<file path="src/rtl/subarashii_pkg.sv">
// +------------------------------------------------------------------+
// | subarashii_pkg : opcode, sequencer state and pcSrc encodings      |
// | Rev 1.0 - initial release                                        |
// +------------------------------------------------------------------+
`default_nettype none

package subarashii_pkg;

  localparam logic [3:0] OP_ADD = 4'h0;
  localparam logic [3:0] OP_SUB = 4'h1;
  localparam logic [3:0] OP_AND = 4'h2;
  localparam logic [3:0] OP_OR  = 4'h3;
  localparam logic [3:0] OP_XOR = 4'h4;
  localparam logic [3:0] OP_NOT = 4'h5;
  localparam logic [3:0] OP_SHL = 4'h6;
  localparam logic [3:0] OP_SHR = 4'h7;
  localparam logic [3:0] OP_MOV = 4'h8;
  localparam logic [3:0] OP_SWP = 4'h9;
  localparam logic [3:0] OP_LDW = 4'hA;
  localparam logic [3:0] OP_STW = 4'hB;
  localparam logic [3:0] OP_BRZ = 4'hC;
  localparam logic [3:0] OP_JAL = 4'hD;
  localparam logic [3:0] OP_RSV = 4'hE;
  localparam logic [3:0] OP_HLT = 4'hF;

  typedef enum logic [2:0] {
    ST_FETCH  = 3'd0,
    ST_DECODE = 3'd1,
    ST_EXEC   = 3'd2,
    ST_MEM    = 3'd3,
    ST_WB     = 3'd4,
    ST_HALT   = 3'd5,
    ST_FAULT  = 3'd6
  } seq_state_e;

  localparam logic [1:0] PCSRC_INC = 2'b00;
  localparam logic [1:0] PCSRC_BR  = 2'b01;
  localparam logic [1:0] PCSRC_JMP = 2'b10;

endpackage

`default_nettype wire

</file>
<file path="src/rtl/seq_wait_timer.sv">
// +------------------------------------------------------------------+
// | seq_wait_timer : 8-bit memory wait counter with expiry flag       |
// | Rev 1.0 - initial release                                        |
// +------------------------------------------------------------------+
`default_nettype none

module seq_wait_timer #(
  parameter int unsigned LIMIT = 16
) (
  input  logic clk,
  input  logic rst,
  input  logic clr_i,
  input  logic inc_i,
  output logic expire_o
);

  logic [7:0] cnt_q;

  always_ff @(posedge clk) begin
    if (rst || clr_i) begin
      cnt_q <= 8'd0;
    end else if (inc_i) begin
      cnt_q <= cnt_q + 8'd1;
    end
  end

  // Fires on the unacked cycle that brings the count up to LIMIT.
  assign expire_o = inc_i && (cnt_q == 8'(LIMIT - 1));

endmodule

`default_nettype wire

</file>
<file path="src/rtl/cpu_sequencer.sv">
// +------------------------------------------------------------------+
// | cpu_sequencer : multi-cycle FETCH/DECODE/EXEC/MEM/WB controller   |
// | Optional SEQ_MEM_TIMEOUT_EN : fault on memAck timeout             |
// | Rev 1.0 - initial release                                        |
// +------------------------------------------------------------------+
`default_nettype none

module cpu_sequencer
  import subarashii_pkg::*;
#(
  parameter int unsigned MEM_TIMEOUT = 16
) (
  input  logic       clk,
  input  logic       rst,
  input  logic       run,
  input  logic [3:0] opcode,
  input  logic       branchTaken,
  input  logic       memAck,
  output logic       memReq,
  output logic       memWe,
  output logic       memAddrSel,
  output logic       irWrite,
  output logic       pcWrite,
  output logic [1:0] pcSrc,
  output logic       regWriteEn,
  output logic       halted,
  output logic       fault,
  output logic [2:0] state
);

  if (MEM_TIMEOUT == 0 || MEM_TIMEOUT > 255) begin : g_bad_mem_timeout
    $error("MEM_TIMEOUT must lie in 1..255");
  end

  seq_state_e state_q, state_d;
  logic       fetch_pend_q, fetch_pend_d;
  logic       w_req;
  logic       w_timeout;

  // A fetch request, once raised, stays up until acked even if run falls.
  assign w_req = !rst && (((state_q == ST_FETCH) && (run || fetch_pend_q)) ||
                          (state_q == ST_MEM));

`ifdef SEQ_MEM_TIMEOUT_EN
  logic w_clr;
  assign w_clr = (state_d != state_q);

  seq_wait_timer #(
    .LIMIT    (MEM_TIMEOUT)
  ) u_wait_timer (
    .clk      (clk),
    .rst      (rst),
    .clr_i    (w_clr),
    .inc_i    (w_req & ~memAck),
    .expire_o (w_timeout)
  );
`else
  assign w_timeout = 1'b0;
`endif

  always_ff @(posedge clk) begin
    if (rst) begin
      state_q      <= ST_FETCH;
      fetch_pend_q <= 1'b0;
    end else begin
      state_q      <= state_d;
      fetch_pend_q <= fetch_pend_d;
    end
  end

  always_comb begin
    state_d      = state_q;
    fetch_pend_d = 1'b0;
    memReq       = w_req;
    memWe        = 1'b0;
    memAddrSel   = 1'b0;
    irWrite      = 1'b0;
    pcWrite      = 1'b0;
    pcSrc        = PCSRC_INC;
    regWriteEn   = 1'b0;
    halted       = 1'b0;
    fault        = 1'b0;

    case (state_q)
      ST_FETCH: begin
        if (w_req) begin
          if (memAck) begin
            irWrite = 1'b1;
            pcWrite = 1'b1;
            state_d = ST_DECODE;
          end else if (w_timeout) begin
            state_d = ST_FAULT;
          end else begin
            fetch_pend_d = 1'b1;
          end
        end
      end
      ST_DECODE: begin
        if (opcode == OP_HLT)      state_d = ST_HALT;
        else if (opcode == OP_RSV) state_d = ST_FAULT;
        else                       state_d = ST_EXEC;
      end
      ST_EXEC: begin
        case (opcode)
          OP_LDW, OP_STW: state_d = ST_MEM;
          OP_BRZ: begin
            pcWrite = branchTaken;
            pcSrc   = PCSRC_BR;
            state_d = ST_FETCH;
          end
          OP_JAL: begin
            regWriteEn = 1'b1;
            pcWrite    = 1'b1;
            pcSrc      = PCSRC_JMP;
            state_d    = ST_FETCH;
          end
          default: state_d = ST_WB;
        endcase
      end
      ST_MEM: begin
        memAddrSel = 1'b1;
        memWe      = (opcode == OP_STW);
        if (memAck) begin
          state_d = (opcode == OP_STW) ? ST_FETCH : ST_WB;
        end else if (w_timeout) begin
          state_d = ST_FAULT;
        end
      end
      ST_WB: begin
        regWriteEn = 1'b1;
        state_d    = ST_FETCH;
      end
      ST_HALT:  halted = 1'b1;
      ST_FAULT: fault  = 1'b1;
      default: begin
        fault   = 1'b1;
        state_d = ST_FAULT;
      end
    endcase

    if (rst) begin
      memWe      = 1'b0;
      memAddrSel = 1'b0;
      irWrite    = 1'b0;
      pcWrite    = 1'b0;
      pcSrc      = PCSRC_INC;
      regWriteEn = 1'b0;
      halted     = 1'b0;
      fault      = 1'b0;
    end
  end

  assign state = rst ? 3'(ST_FETCH) : 3'(state_q);

endmodule

`default_nettype wire

</file>
<file path="config.mk">
export PLATFORM = asap7
export DESIGN_NAME = cpu_sequencer
export DESIGN_NICKNAME = d
export VERILOG_FILES = /design/src/rtl/subarashii_pkg.sv /design/src/rtl/seq_wait_timer.sv /design/src/rtl/cpu_sequencer.sv
export SDC_FILE = /design/constraint.sdc
export NUM_CORES = 1
export LEC_CHECK = 0
export BUFFER_PORTS_ARGS = -buffer_cell BUFx2_ASAP7_75t_R
export CORE_MARGIN = 1
export CORE_UTILIZATION = 40
export CORNER = BC
export DETAILED_ROUTE_END_ITERATION = 8
export HOLD_SLACK_MARGIN = 10.0
export PLACE_DENSITY = 0.77
export SETUP_SLACK_MARGIN = 40.0
export SYNTH_ARGS = -nofsm -noshare
export SYNTH_HDL_FRONTEND = slang
export SYNTH_HIERARCHICAL = 1
export SYNTH_MINIMUM_KEEP_SIZE = 0
export SYNTH_SLANG_ARGS = --single-unit
</file>
<file path="constraint.sdc">
# times in ps, capacitances in fF
create_clock -name clk -period 140 [get_ports clk]
set_input_delay 14 -clock clk [delete_from_list [all_inputs] [get_ports clk]]
set_output_delay 14 -clock clk [all_outputs]
set_load 1 [all_outputs]
</file>
# [After elaboration in Yosys (flattened, before gate mapping)]
# Index checks and enable logic that the tools add are counted.
# Widths: inputs -> output; s select.
[totals] reg_bits=4 latch_bits=0 ram_bits=0 romBits=0 in_bits=9 output_inout_bits=13 wordCells=63 mem_count=0
[classes] n_addsub=0 n_mul=0 n_div=0 magnitude_cmp=0 n_eq_ne=15 n_shift=0 mux=31 bitwise_logic=3 n_reduce_logical=12
[op_table] operator="$eq 4x4->1 const B" n=6
[op_table] operator="$mux 3" n=7
[op_table] operator="$pmux 3 s6" n=1
[op_table] operator="$mux 1" n=16
[op_table] operator="$eq 3x3->1 const B" n=3
[op_table] operator="$eq 3x2->1 const B" n=2
[op_table] operator="$ne 2x2->1 const B" n=3
[op_table] operator="$pmux 1 s2" n=3
[op_table] operator="$pmux 3 s2" n=1
[op_table] operator="$reduce_or 2->1" n=3
[op_table] operator="$reduce_or 6->1" n=1
[op_table] operator="$mux 2" n=2
[op_table] operator="$pmux 2 s2" n=1
[op_table] operator="$reduce_and 4->1" n=1
[op_table] operator="$eq 3x1->1 const B" n=1
[op_table] operator="$logic_not 3->1" n=1
[op_table] operator="$not 1->1" n=3
[op_table] operator="$reduce_or 3->1" n=1
[op_table] operator="$logic_and 1x1->1" n=2
[op_table] operator="$logic_or 1x1->1" n=2
[op_table] operator="$logic_not 1->1" n=1

# [Logic depth before layout (Yosys ltp)]
# Gate-level depths: netlist of the first run.
[logic_depth] depth_word=7 depth_mapped=6

# [Worst setup path after synthesis of the first run]
# No wires, ideal clock.
[synth_timing] path_kind="reg-to-reg" from="register state_q[0]" to="register state_q[1]" setup_time_ps=15.2 arrival_ps=143.6 required_ps=124.8 path_slack_ps=-18.8 stages_incl_launch_ff=6 n_path_buf=0 period_less_slack_ps=158.8 path_cell_list="DFFHQNx1 -> INVx2 -> OR4x1 -> AO222x2 -> OAI21x1 -> OA211x2"
[synth_via] elab_chain_len=6 elab_cells_between_ends=17
[synth_lines] item="start, declared" line_no="cpu_sequencer.sv:35" rtl="seq_state_e state_q, state_d;"
[synth_lines] item="start signal, assigned" line_no="cpu_sequencer.sv:66" rtl="state_q <= state_d;"
[synth_lines] item="$logic_not 3->1" line_no="cpu_sequencer.sv:41, cpu_sequencer.sv:84"
[synth_lines] item="$logic_and 1x1->1" line_no="cpu_sequencer.sv:41" rtl="assign w_req = !rst && (((state_q == ST_FETCH) && (run || fetch_pend_q)) ||"
[synth_lines] item="$logic_or 1x1->1" line_no="cpu_sequencer.sv:41"
[synth_lines] item="$logic_and 1x1->1" line_no="cpu_sequencer.sv:41"
[synth_lines] item="$ne 2x2->1 (no source line)"
[synth_lines] item="$reduce_and 4->1 (no source line)"
# Parallel ways exist; a longest one is shown, timed or not.
# A chain may end at the register's enable or synchronous reset.

# [Worst setup path after layout of the first run]
[layout_timing] from="register state_q[0]" to="output port regWriteEn"
[layout_via] elab_chain_len=3 elab_cells_between_ends=4
[layout_lines] item="$eq 3x3->1 or $eq 3x2->1 (tied branches)" line_no="cpu_sequencer.sv:84" rtl="case (state_q)"
[layout_lines] item="$pmux 1 s2 (*)" line_no="cpu_sequencer.sv:84"
[layout_lines] item="$mux 1 (*)" line_no="cpu_sequencer.sv:141" rtl="if (rst) begin"
[layout_lines] item="end, declared" line_no="cpu_sequencer.sv:25" rtl="output logic regWriteEn,"
# Mark *: on every way between the ends. The rest lies on a longest branch, timed or not.

==> results of run 1 <==
-- through the flow --
| stage | setup TNS [ps] | std cells | setup slack (ps) |
|---|---|---|---|
| 2_1_floorplan | -78.8 | 65 | -16.5 |
| 3_3_place_gp | -93.8 | 126 | -15.0 |
| 3_5_place_dp | -101 | 126 | -16.9 |
| 4_1_cts | -293 | 139 | -31.8 |
| 5_1_grt | -371 | 141 | -37.8 |
| 6_report | -322 | 141 | -33.8 |
-- cells in the mapped netlist, drive strengths merged (2+ instances only) --
master  count
BUF         4
AND4        4
OA211       3
OA21        2
OR4         3
AOI211      2
OAI21       2
AND3        7
NOR2        4
INV        11
OR3         4
AND2        4
AND5        3
DFFHQN      4
-- sequential cells by signal (all words and copies together), names as in the netlist --
signal / count
fetch_pend_q: 1
state_q: 3
-- worst register-to-register path, delay by kind of cell, from the launching register on --
kind,cells,stage delay [ps]
AO/OA/AOI/OAI,1,30
buffers and inverters,3,44
flip-flops,1,36
AND/OR/NAND/NOR,3,54
-- how the worst min path moves through the flow --
stage	to	slack, ps	cells after the start	startpoint
6_report	state_q[2]	17	3	rst
5_1_grt	fetch_pend_q	17	3	memAck
4_1_cts	state_q[2]	16	3	rst
3_5_place_dp	fetch_pend_q	40	3	memAck
3_3_place_gp	fetch_pend_q	40	3	memAck
2_1_floorplan	fetch_pend_q	21	2	memAck
-- report_power, final --
group	total, W	switching [W]	internal, W	leakage, nW
combinational	0.000442	0.000188	0.000254	9.46
sequential	0.0000823	0.0000128	0.0000695	0.693
clock	0.0000577	0.0000204	0.0000373	0.174
-- cell type report --
cell class                      instances  share of cell area
Clock buffer                            4              0.0227
Inverter                               11              0.0454
Multi-Input combinational cell         46               0.436
Sequential cell                         4              0.0919
Tap cell                               30              0.0681
Timing Repair Buffer                   46               0.336
-- cells by family after synthesis --
kind of cell,after synthesis,synth area share
simple gates,31,0.426
buf+inv,15,0.131
compound gates,14,0.256
flops,4,0.164
xor+xnor,1,0.0225
-- what timing repair did --
action | in CTS | in global routing
setup buffers | 9 | 2
setup endpoints to repair | 17 | 17
gates resized for setup | 22 | 4
pin swaps | 11 | 0
-- per-layer routing --
layer	vias to the layer above	part of all wire	global-route usage
M4	18	0.092	0.0209
M2	427	0.33	0.127
M1	332	-	-
M3	49	0.51	0.160
M7	-	0	0
M5	0	0.064	0.0404
M6	0	0	0
==> run_results.csv, run 1 <==
group,metric,value,unit
clock_network,path_clk_slew,7,ps
layout,seqCellArea,1.18,sq um
clock_network,cts-root-buf,"BUFx2",
place,placed_cell_area,10.5,sq um
place,portBuffers,21,
timing,slew_violations,0,
run,max_cap_viol_count,0,
detailed_routing,drc,0,
layout,final_layout_size_suffix_gt1_frac,0.667,
worst_setup_path,timing.rr.start,"state_q[0]",
worst_hold_path,hold_path.class,"in2reg",
layout,final_cell_area,12.8,sq um
worst_setup_path,crit_cells,5,
detailed_routing,m2Wirelength,71,um
layout,final_util,0.763,
worst_setup_path,crit_end,"regWriteEn",
worst_setup_path,reg2reg_to,"state_q[0]",
detailed_routing,ant_nets,0,
worst_setup_path,crit_path_cell_trace,"BUFx6f -> AND4x1 -> AND3x4 -> AO32x1 -> BUFx3",
pwr,ir_drop,12900,uV
detailed_routing,drtIter0Drc,27,
grt,grt-ovfl-total,0,
detailed_routing,post_drt_wl_per_cell,1.55,um
timing,finalCriticalPeriod,174,ps
floorplan,dieWidth,6.22,um
detailed_routing,wl_m4,20,um
floorplan,core_region_area,16.8,sq um
logic_synthesis,synth-seq-cells,4,
detailed_routing,vias_per_cell,5.86,
layout,layout_commonest_cell,"BUFx3",
clock_network,clockBufferDepth,2,
clock_network,cts_buffers,3,
timing,finalHoldViolCount,0,
detailed_routing,num_vias,826,
layout,fillerInstances,90,
timing,relSlewSlack,0.902,
floorplan,die_h,6.22,um
worst_setup_path,cpPeakStageDelay,37,ps
worst_setup_path,rrSetupSlack,-29,ps
grt,grt_max_degree,8,
floorplan,core.rowCount,15,
worst_setup_path,crit_path_start,"state_q[0]",
detailed_routing,wirelength,218,um
clock_network,hold_buffers,0,
timing,tightestPinTransition,31.5,ps
detailed_routing,wl_m3,112,um
logic_synthesis,postSynthCellCount,65,
logic_synthesis,syn_area_per_cell,0.109,sq um
clock_network,cts_tree,"done",
logic_synthesis,yosys_warnings,32,
logic_synthesis,yosys.area.top_type,"DFFHQNx1",
clock_network,clock_latency,27,ps
layout,multiInputGateArea,5.60,sq um
worst_setup_path,cp_slowest_cell,"DFFHQNx1",
layout,area_growth,80.5,%
run_status,failed_checks,"negative setup slack",
floorplan,io_pins,22,
floorplan,die_area,38.7,sq um
pwr,total_power,0.000582,W
floorplan,initial_core_util,0.423,
worst_setup_path,crit_fanout,5,
worst_setup_path,arrival,160,ps
layout,final_cell_mix,"BUFx3 (26), BUFx2 (16), BUFx6f (8)",
worst_setup_path,end_kind,"output pin",
timing,fin_crit_sh,1.24,
timing,rsz0062_at_grt,"yes",
worst_setup_path,path_buf_inv,2,
logic_synthesis,syn_nets,74,
timing,setup_viol,14,
grt,grt_pass1_wl,328,um
timing,fin_ws,-33.8,ps
layout,nNetsFinal,121,
timing,skew,1.95,ps
worst_setup_path,required,126,ps
worst_setup_path,critical-path-top-delay-family,"simple AND/OR/NAND/NOR gates",
pwr,total_leakage_power,10.3,nW
clock_network,numClockSinks,4,
logic_synthesis,synth_top_area_frac,0.164,
timing,max_freq,5750,MHz
worst_setup_path,crit_type,"reg2out",
grt,grt_usage,0.0720,
worst_setup_path,ff2ff_path_depth,7,
worst_setup_path,start_kind,"register",
grt,grt_pass1_vias,796,
logic_synthesis,ys_seq_area_frac,0.164,
logic_synthesis,ys_types,29,
timing,whs,16.5,ps
pwr,powerDensity,45300,nW/um^2
place,dp_hpwl,145,um
place,place.gp.congestion,0.500,
layout,antenna_cells,0,
logic_synthesis,async_flop_share,0,
run_status,status,"complete, but fails checks",
detailed_routing,dr.pass1.iters,3,
logic_synthesis,synthTopCellsByArea,"DFFHQNx1 (16%), AND3x1 (7.4%), AND4x1 (5.7%)",
logic_synthesis,synthFlopType,"DFFHQNx1",
logic_synthesis,synthesis.area,7.12,sq um
clock_network,cts.htree.levels,1,
(Power assumes the default switching activity.)
==> inputs of run 2 (changes only) <==
--- a/config.mk
+++ b/config.mk
@@ -7,11 +7,12 @@
 export LEC_CHECK = 0
 export BUFFER_PORTS_ARGS = -buffer_cell BUFx2_ASAP7_75t_R
 export CORE_MARGIN = 1
-export CORE_UTILIZATION = 40
+export CORE_UTILIZATION = 34
 export CORNER = BC
 export DETAILED_ROUTE_END_ITERATION = 8
 export HOLD_SLACK_MARGIN = 10.0
-export PLACE_DENSITY = 0.77
+export PLACE_DENSITY = 0.68
+export RECOVER_POWER = 100
 export SETUP_SLACK_MARGIN = 40.0
 export SYNTH_ARGS = -nofsm -noshare
 export SYNTH_HDL_FRONTEND = slang
==> run_results.csv, run 2 (synthesized netlist as in run 1, its figures left out) <==
group,metric,value,unit
pwr,p_int,0.000421,W
timing,finalHoldViolCount,0,
worst_setup_path,cpPeakStageDelay,48,ps
layout,largest_reg_flops,3,
clock_network,cts_tree,"done",
worst_setup_path,reg2reg_to,"state_q[0]",
layout,final_layout_size_suffix_gt1_frac,0.696,
detailed_routing,post_drt_wl_per_cell,1.44,um
grt,grt_pass1_wl,337,um
pwr,swShare,0.357,
run,max_cap_viol_count,0,
timing,setup_viol,14,
floorplan,dieWidth,6.57,um
timing,relSlewSlack,0.907,
worst_setup_path,crit_path_cell_trace,"BUFx6f -> NOR2x2 -> AND3x1 -> AND5x1 -> BUFx3",
place,place.gp.congestion,0.516,
timing,rsz0062_at_grt,"yes",
worst_hold_path,hold_path.class,"in2reg",
floorplan,die_area,43.2,sq um
worst_setup_path,required,126,ps
layout,final_cell_mix,"BUFx3 (27), BUFx2 (14), BUFx6f (13)",
timing,finalCriticalPeriod,175,ps
pwr,total_leakage_power,10.9,nW
layout,antenna_cells,0,
timing,fin_crit_sh,1.25,
detailed_routing,dr.pass1.iters,2,
floorplan,initial_core_util,0.363,
layout,top_regs,"state_q: 3 flops, fetch_pend_q: 1 flops",
worst_setup_path,ff2ff_path_depth,7,
grt,grt_usage,0.0620,
floorplan,die_h,6.57,um
timing,setup_tns,-353,ps
clock_network,numClockSinks,4,
layout,fillerInstances,118,
grt,grt_pass1_vias,800,
run_status,failed_checks,"negative setup slack",
clock_network,clock_latency,26,ps
worst_setup_path,arrival,161,ps
run_status,status,"complete, but fails checks",
layout,regMostFlops,"state_q",
worst_setup_path,timing.rr.start,"state_q[2]",
detailed_routing,vias_per_cell,5.44,
clock_network,clockBufferDepth,2,
timing,slew_violations,0,
worst_setup_path,critical-path-top-delay-family,"simple AND/OR/NAND/NOR gates",
detailed_routing,m2Wirelength,76,um
worst_setup_path,cp_slowest_cell,"DFFHQNx2",
detailed_routing,wl_m3,108,um
worst_hold_path,hold_depth,3,
layout,layout_commonest_cell,"BUFx3",
layout,area_growth,89.6,%
clock_network,cts.htree.levels,1,
layout,nNetsFinal,125,
worst_setup_path,crit_type,"reg2out",
place,dp_hpwl,158,um
pwr,powerDensity,48600,nW/um^2
pwr,ir_drop,13000,uV
worst_setup_path,path_buf_inv,2,
worst_setup_path,end_kind,"output pin",
timing,skew,1.79,ps
detailed_routing,wirelength,211,um
pwr,comb_power_share,0.779,
pwr,power.net_switching,0.000234,W
detailed_routing,drtIter0Drc,7,
floorplan,io_pins,22,
detailed_routing,wl_m4,21,um
timing,whs,16.2,ps
detailed_routing,num_vias,800,
pwr,pwr-share-clk,0.087,
pwr,p_seq_frac,0.134,
grt,grt-ovfl-total,0,
clock_network,cts_buffers,3,
timing,fin_ws,-35.2,ps
timing,max_freq,5710,MHz
worst_setup_path,start_kind,"register",
floorplan,core.rowCount,16,
timing,tightestPinTransition,29.7,ps
place,portBuffers,21,
worst_setup_path,crit_cells,5,
grt,grt_max_degree,8,
worst_hold_path,worstHoldStart,"rst",
worst_setup_path,rrSetupSlack,-26,ps
clock_network,cts-root-buf,"BUFx2",
worst_hold_path,hold_end,"state_q[2]",
worst_setup_path,crit_fanout,5,
floorplan,core_region_area,19.6,sq um
detailed_routing,drc,0,
detailed_routing,ant_nets,0,
clock_network,path_clk_slew,7,ps
run 2: final cells by class:
| class | instances | area, sq um | share of cell area |
|---|---|---|---|
| Tap cell | 32 | 0.933 | 0.0692 |
| Sequential cell | 4 | 1.20 | 0.0886 |
| Inverter | 11 | 0.583 | 0.0432 |
| Clock buffer | 4 | 0.292 | 0.0216 |
| Timing Repair Buffer | 50 | 4.99 | 0.370 |
| Multi-Input combinational cell | 46 | 5.50 | 0.408 |
run 2: worst max path at each step:
stage                from          to
3_3_place_gp   state_q[0]       memWe
5_1_grt        state_q[0]       memWe
4_1_cts        state_q[0]       memWe
2_1_floorplan  state_q[2]  state_q[0]
6_report       state_q[0]       memWe
3_5_place_dp   state_q[0]       memWe
run 2: per-layer routing:
metal  up-vias  GRT usage  share of wire
M1         340          -              -
M2         406      0.117           0.36
M3          46      0.138           0.51
M4           8     0.0257           0.10
M5           0     0.0172          0.019
M6           0          0              0
M7           -          0              0
run 2: worst reg2reg max path, stage delays in order, from the launching register on:
cell and delay, ps:
DFFHQNx1 42, BUFx6f 17, BUFx6f 14, INVx5 6
OR3x1 19, OA211x2 30, OR3x1 22, AND3x2 12
run 2: power by group through the flow:
stage          registers (W)  clock network (W)  logic, W
2_1_floorplan      0.0000867                  0  0.000248
3_3_place_gp       0.0000898                  0  0.000345
3_5_place_dp       0.0000903                  0  0.000349
4_1_cts            0.0000882          0.0000569  0.000492
5_1_grt            0.0000892          0.0000586  0.000524
6_report           0.0000877          0.0000569  0.000511
run 2: what timing repair did:
action / 4_1_cts / 5_1_grt
setup buffers: 10 / 2
hold endpoints to repair: 1 / 0
endpoints found under the setup margin: 17 / 17
pin swaps: 12 / 4
hold buffers: 1 / 0
resized for setup: 32 / 3
run 2: through the flow:
stage	instances	area, sq um	utilization	total power (W)	setup WS, ps
floorplan	65	7.17	-	0.000335	-16.5
CTS	145	13.2	0.675	0.000637	-34.0
finish	147	13.5	0.688	0.000655	-35.2
detailed placement	130	10.7	0.548	0.000440	-23.5
global route	147	13.5	0.688	0.000672	-39.1
global placement	130	10.7	0.548	0.000435	-22.4
==> inputs of run 3 (changes only) <==
==> constraint.sdc (replaced) <==
# times in ps, capacitances in fF
create_clock -name clk -period 160 [get_ports clk]
set_input_delay 16 -clock clk [delete_from_list [all_inputs] [get_ports clk]]
set_output_delay 16 -clock clk [all_outputs]
set_load 1 [all_outputs]
==> run_results.csv, run 3 (synthesized netlist as in run 1, its figures left out) <==
group,metric,value,unit
run_status,status,"complete, but fails checks",
run_status,failed_checks,"negative setup slack",
floorplan,dieWidth,6.57,um
worst_setup_path,cpPeakStageDelay,40,ps
clock_network,cts-root-buf,"BUFx2",
layout,top_regs,"state_q: 3 flops, fetch_pend_q: 1 flops",
pwr,powerDensity,42100,nW/um^2
pwr,ir_drop,13300,uV
clock_network,cts.htree.levels,1,
worst_hold_path,hold_end,"fetch_pend_q",
floorplan,core_region_area,19.6,sq um
floorplan,core.rowCount,16,
worst_setup_path,start_kind,"register",
timing,fin_crit_sh,1.08,
grt,grt-ovfl-total,0,
layout,antenna_cells,0,
timing,slew_violations,0,
pwr,pwr-share-clk,0.094,
detailed_routing,drtIter0Drc,53,
detailed_routing,m2Wirelength,78,um
detailed_routing,post_drt_wl_per_cell,1.56,um
layout,final_layout_size_suffix_gt1_frac,0.664,
detailed_routing,num_vias,839,
worst_setup_path,end_kind,"output pin",
layout,final_cell_area,12.9,sq um
pwr,power.net_switching,0.000203,W
pwr,comb_power_share,0.774,
timing,finalCriticalPeriod,172,ps
timing,setup_viol,11,
detailed_routing,drc,0,
worst_setup_path,ff2ff_path_depth,7,
worst_hold_path,hold_depth,3,
timing,tightestPinTransition,26.9,ps
worst_setup_path,required,144,ps
clock_network,cts_buffers,3,
worst_setup_path,rrSetupSlack,-9,ps
layout,layout_commonest_cell,"BUFx3",
detailed_routing,wl_m4,27,um
layout,fin_cells,142,
detailed_routing,wirelength,221,um
layout,final_cell_mix,"BUFx3 (25), BUFx2 (14), BUFx6f (9)",
layout,nNetsFinal,120,
clock_network,hold_buffers,0,
worst_setup_path,timing.rr.start,"state_q[0]",
worst_setup_path,cp_slowest_cell,"DFFHQNx1",
worst_setup_path,arrival,156,ps
place,dp_hpwl,145,um
clock_network,clock_latency,26,ps
layout,area_growth,81.4,%
grt,grt_pass1_wl,356,um
layout,largest_reg_flops,3,
layout,final_util,0.658,
grt,grt_usage,0.0653,
worst_hold_path,worstHoldStart,"memAck",
clock_network,cts_tree,"done",
run,max_cap_viol_count,0,
worst_setup_path,crit_type,"reg2out",
pwr,p_seq_frac,0.132,
timing,fin_ws,-12.4,ps
timing,rsz0062_at_grt,"yes",
pwr,swShare,0.375,
timing,finalHoldViolCount,0,
detailed_routing,dr.pass1.iters,2,
pwr,p_int,0.000339,W
worst_setup_path,cpMostUsedCell,"BUFx3",
timing,relSlewSlack,0.916,
worst_setup_path,crit_path_cell_trace,"BUFx3 -> NOR2x2 -> AND3x1 -> AND5x1 -> BUFx3",
grt,grt_pass1_vias,786,
timing,skew,1.22,ps
pwr,total_leakage_power,10.2,nW
worst_hold_path,hold_path.class,"in2reg",
worst_setup_path,crit_fanout,3,
place,dp_cells,123,
grt,grt_max_degree,8,
place,place.gp.congestion,0.482,
floorplan,die_h,6.57,um
clock_network,clockBufferDepth,2,
place,placed_cell_area,10.1,sq um
detailed_routing,ant_nets,0,
floorplan,die_area,43.2,sq um
layout,regMostFlops,"state_q",
detailed_routing,wl_m3,108,um
floorplan,io_pins,22,
clock_network,path_clk_slew,9,ps
place,portBuffers,21,
clock_network,numClockSinks,4,
worst_setup_path,reg2reg_to,"state_q[1]",
floorplan,initial_core_util,0.363,
timing,max_freq,5800,MHz
detailed_routing,vias_per_cell,5.91,
==> run 3: worst max-delay path by stage <==
stage	to	startpoint	slack [ps]
after CTS	memWe	state_q[0]	-10
after global placement	state_q[2]	state_q[0]	3
after detailed placement	state_q[2]	state_q[0]	1
final	memWe	state_q[0]	-12
after global routing	memWe	state_q[0]	-16
after floorplan	state_q[0]	state_q[2]	3
==> run 3: worst max-delay path, delay by kind of cell (launching register included) <==
kind	cells	cell delay [ps]
simple gates	3	56
flops	1	40
buf+inv	2	33
==> run 3: stage by stage <==
step	hold slack (ps)	total power (W)	setup TNS (ps)	setup WS [ps]
2_1_floorplan	23.4	0.000293	0	3.45
3_3_place_gp	42.2	0.000358	0	3.00
3_5_place_dp	42.9	0.000360	0	1.15
4_1_cts	15.3	0.000530	-57.7	-10.0
5_1_grt	15.1	0.000559	-117	-16.2
6_report	15.9	0.000543	-72.3	-12.4
==> run 3: cell type report <==
class / count / area [sq um]
fillers: 107 / 6.69
multi-input cells: 46 / 5.54
repair buffers: 45 / 4.34
flip-flops and latches: 4 / 1.18
well taps: 32 / 0.933
inverters: 11 / 0.612
clock buffers: 4 / 0.292
==> run 3: metal layers <==
layer	track usage	share of wire
M4	0.0307	0.12
M2	0.134	0.35
M7	0	0
M5	0.0183	0.032
M6	0	0
M3	0.134	0.49
==> run 3: power groups by stage <==
stage / Combinational [W] / Clock, W / Sequential (W)
2_1_floorplan: 0.000217 / 0 / 0.0000758
3_3_place_gp: 0.000283 / 0 / 0.0000751
3_5_place_dp: 0.000284 / 0 / 0.0000756
4_1_cts: 0.000408 / 0.0000510 / 0.0000715
5_1_grt: 0.000433 / 0.0000534 / 0.0000723
6_report: 0.000420 / 0.0000512 / 0.0000716
==> run 3: timing repair <==
action,in CTS,in global routing
gates cloned,1,0
resized for setup,29,5
pin swaps,10,5
setup endpoints to repair,16,16
setup buffers,13,1
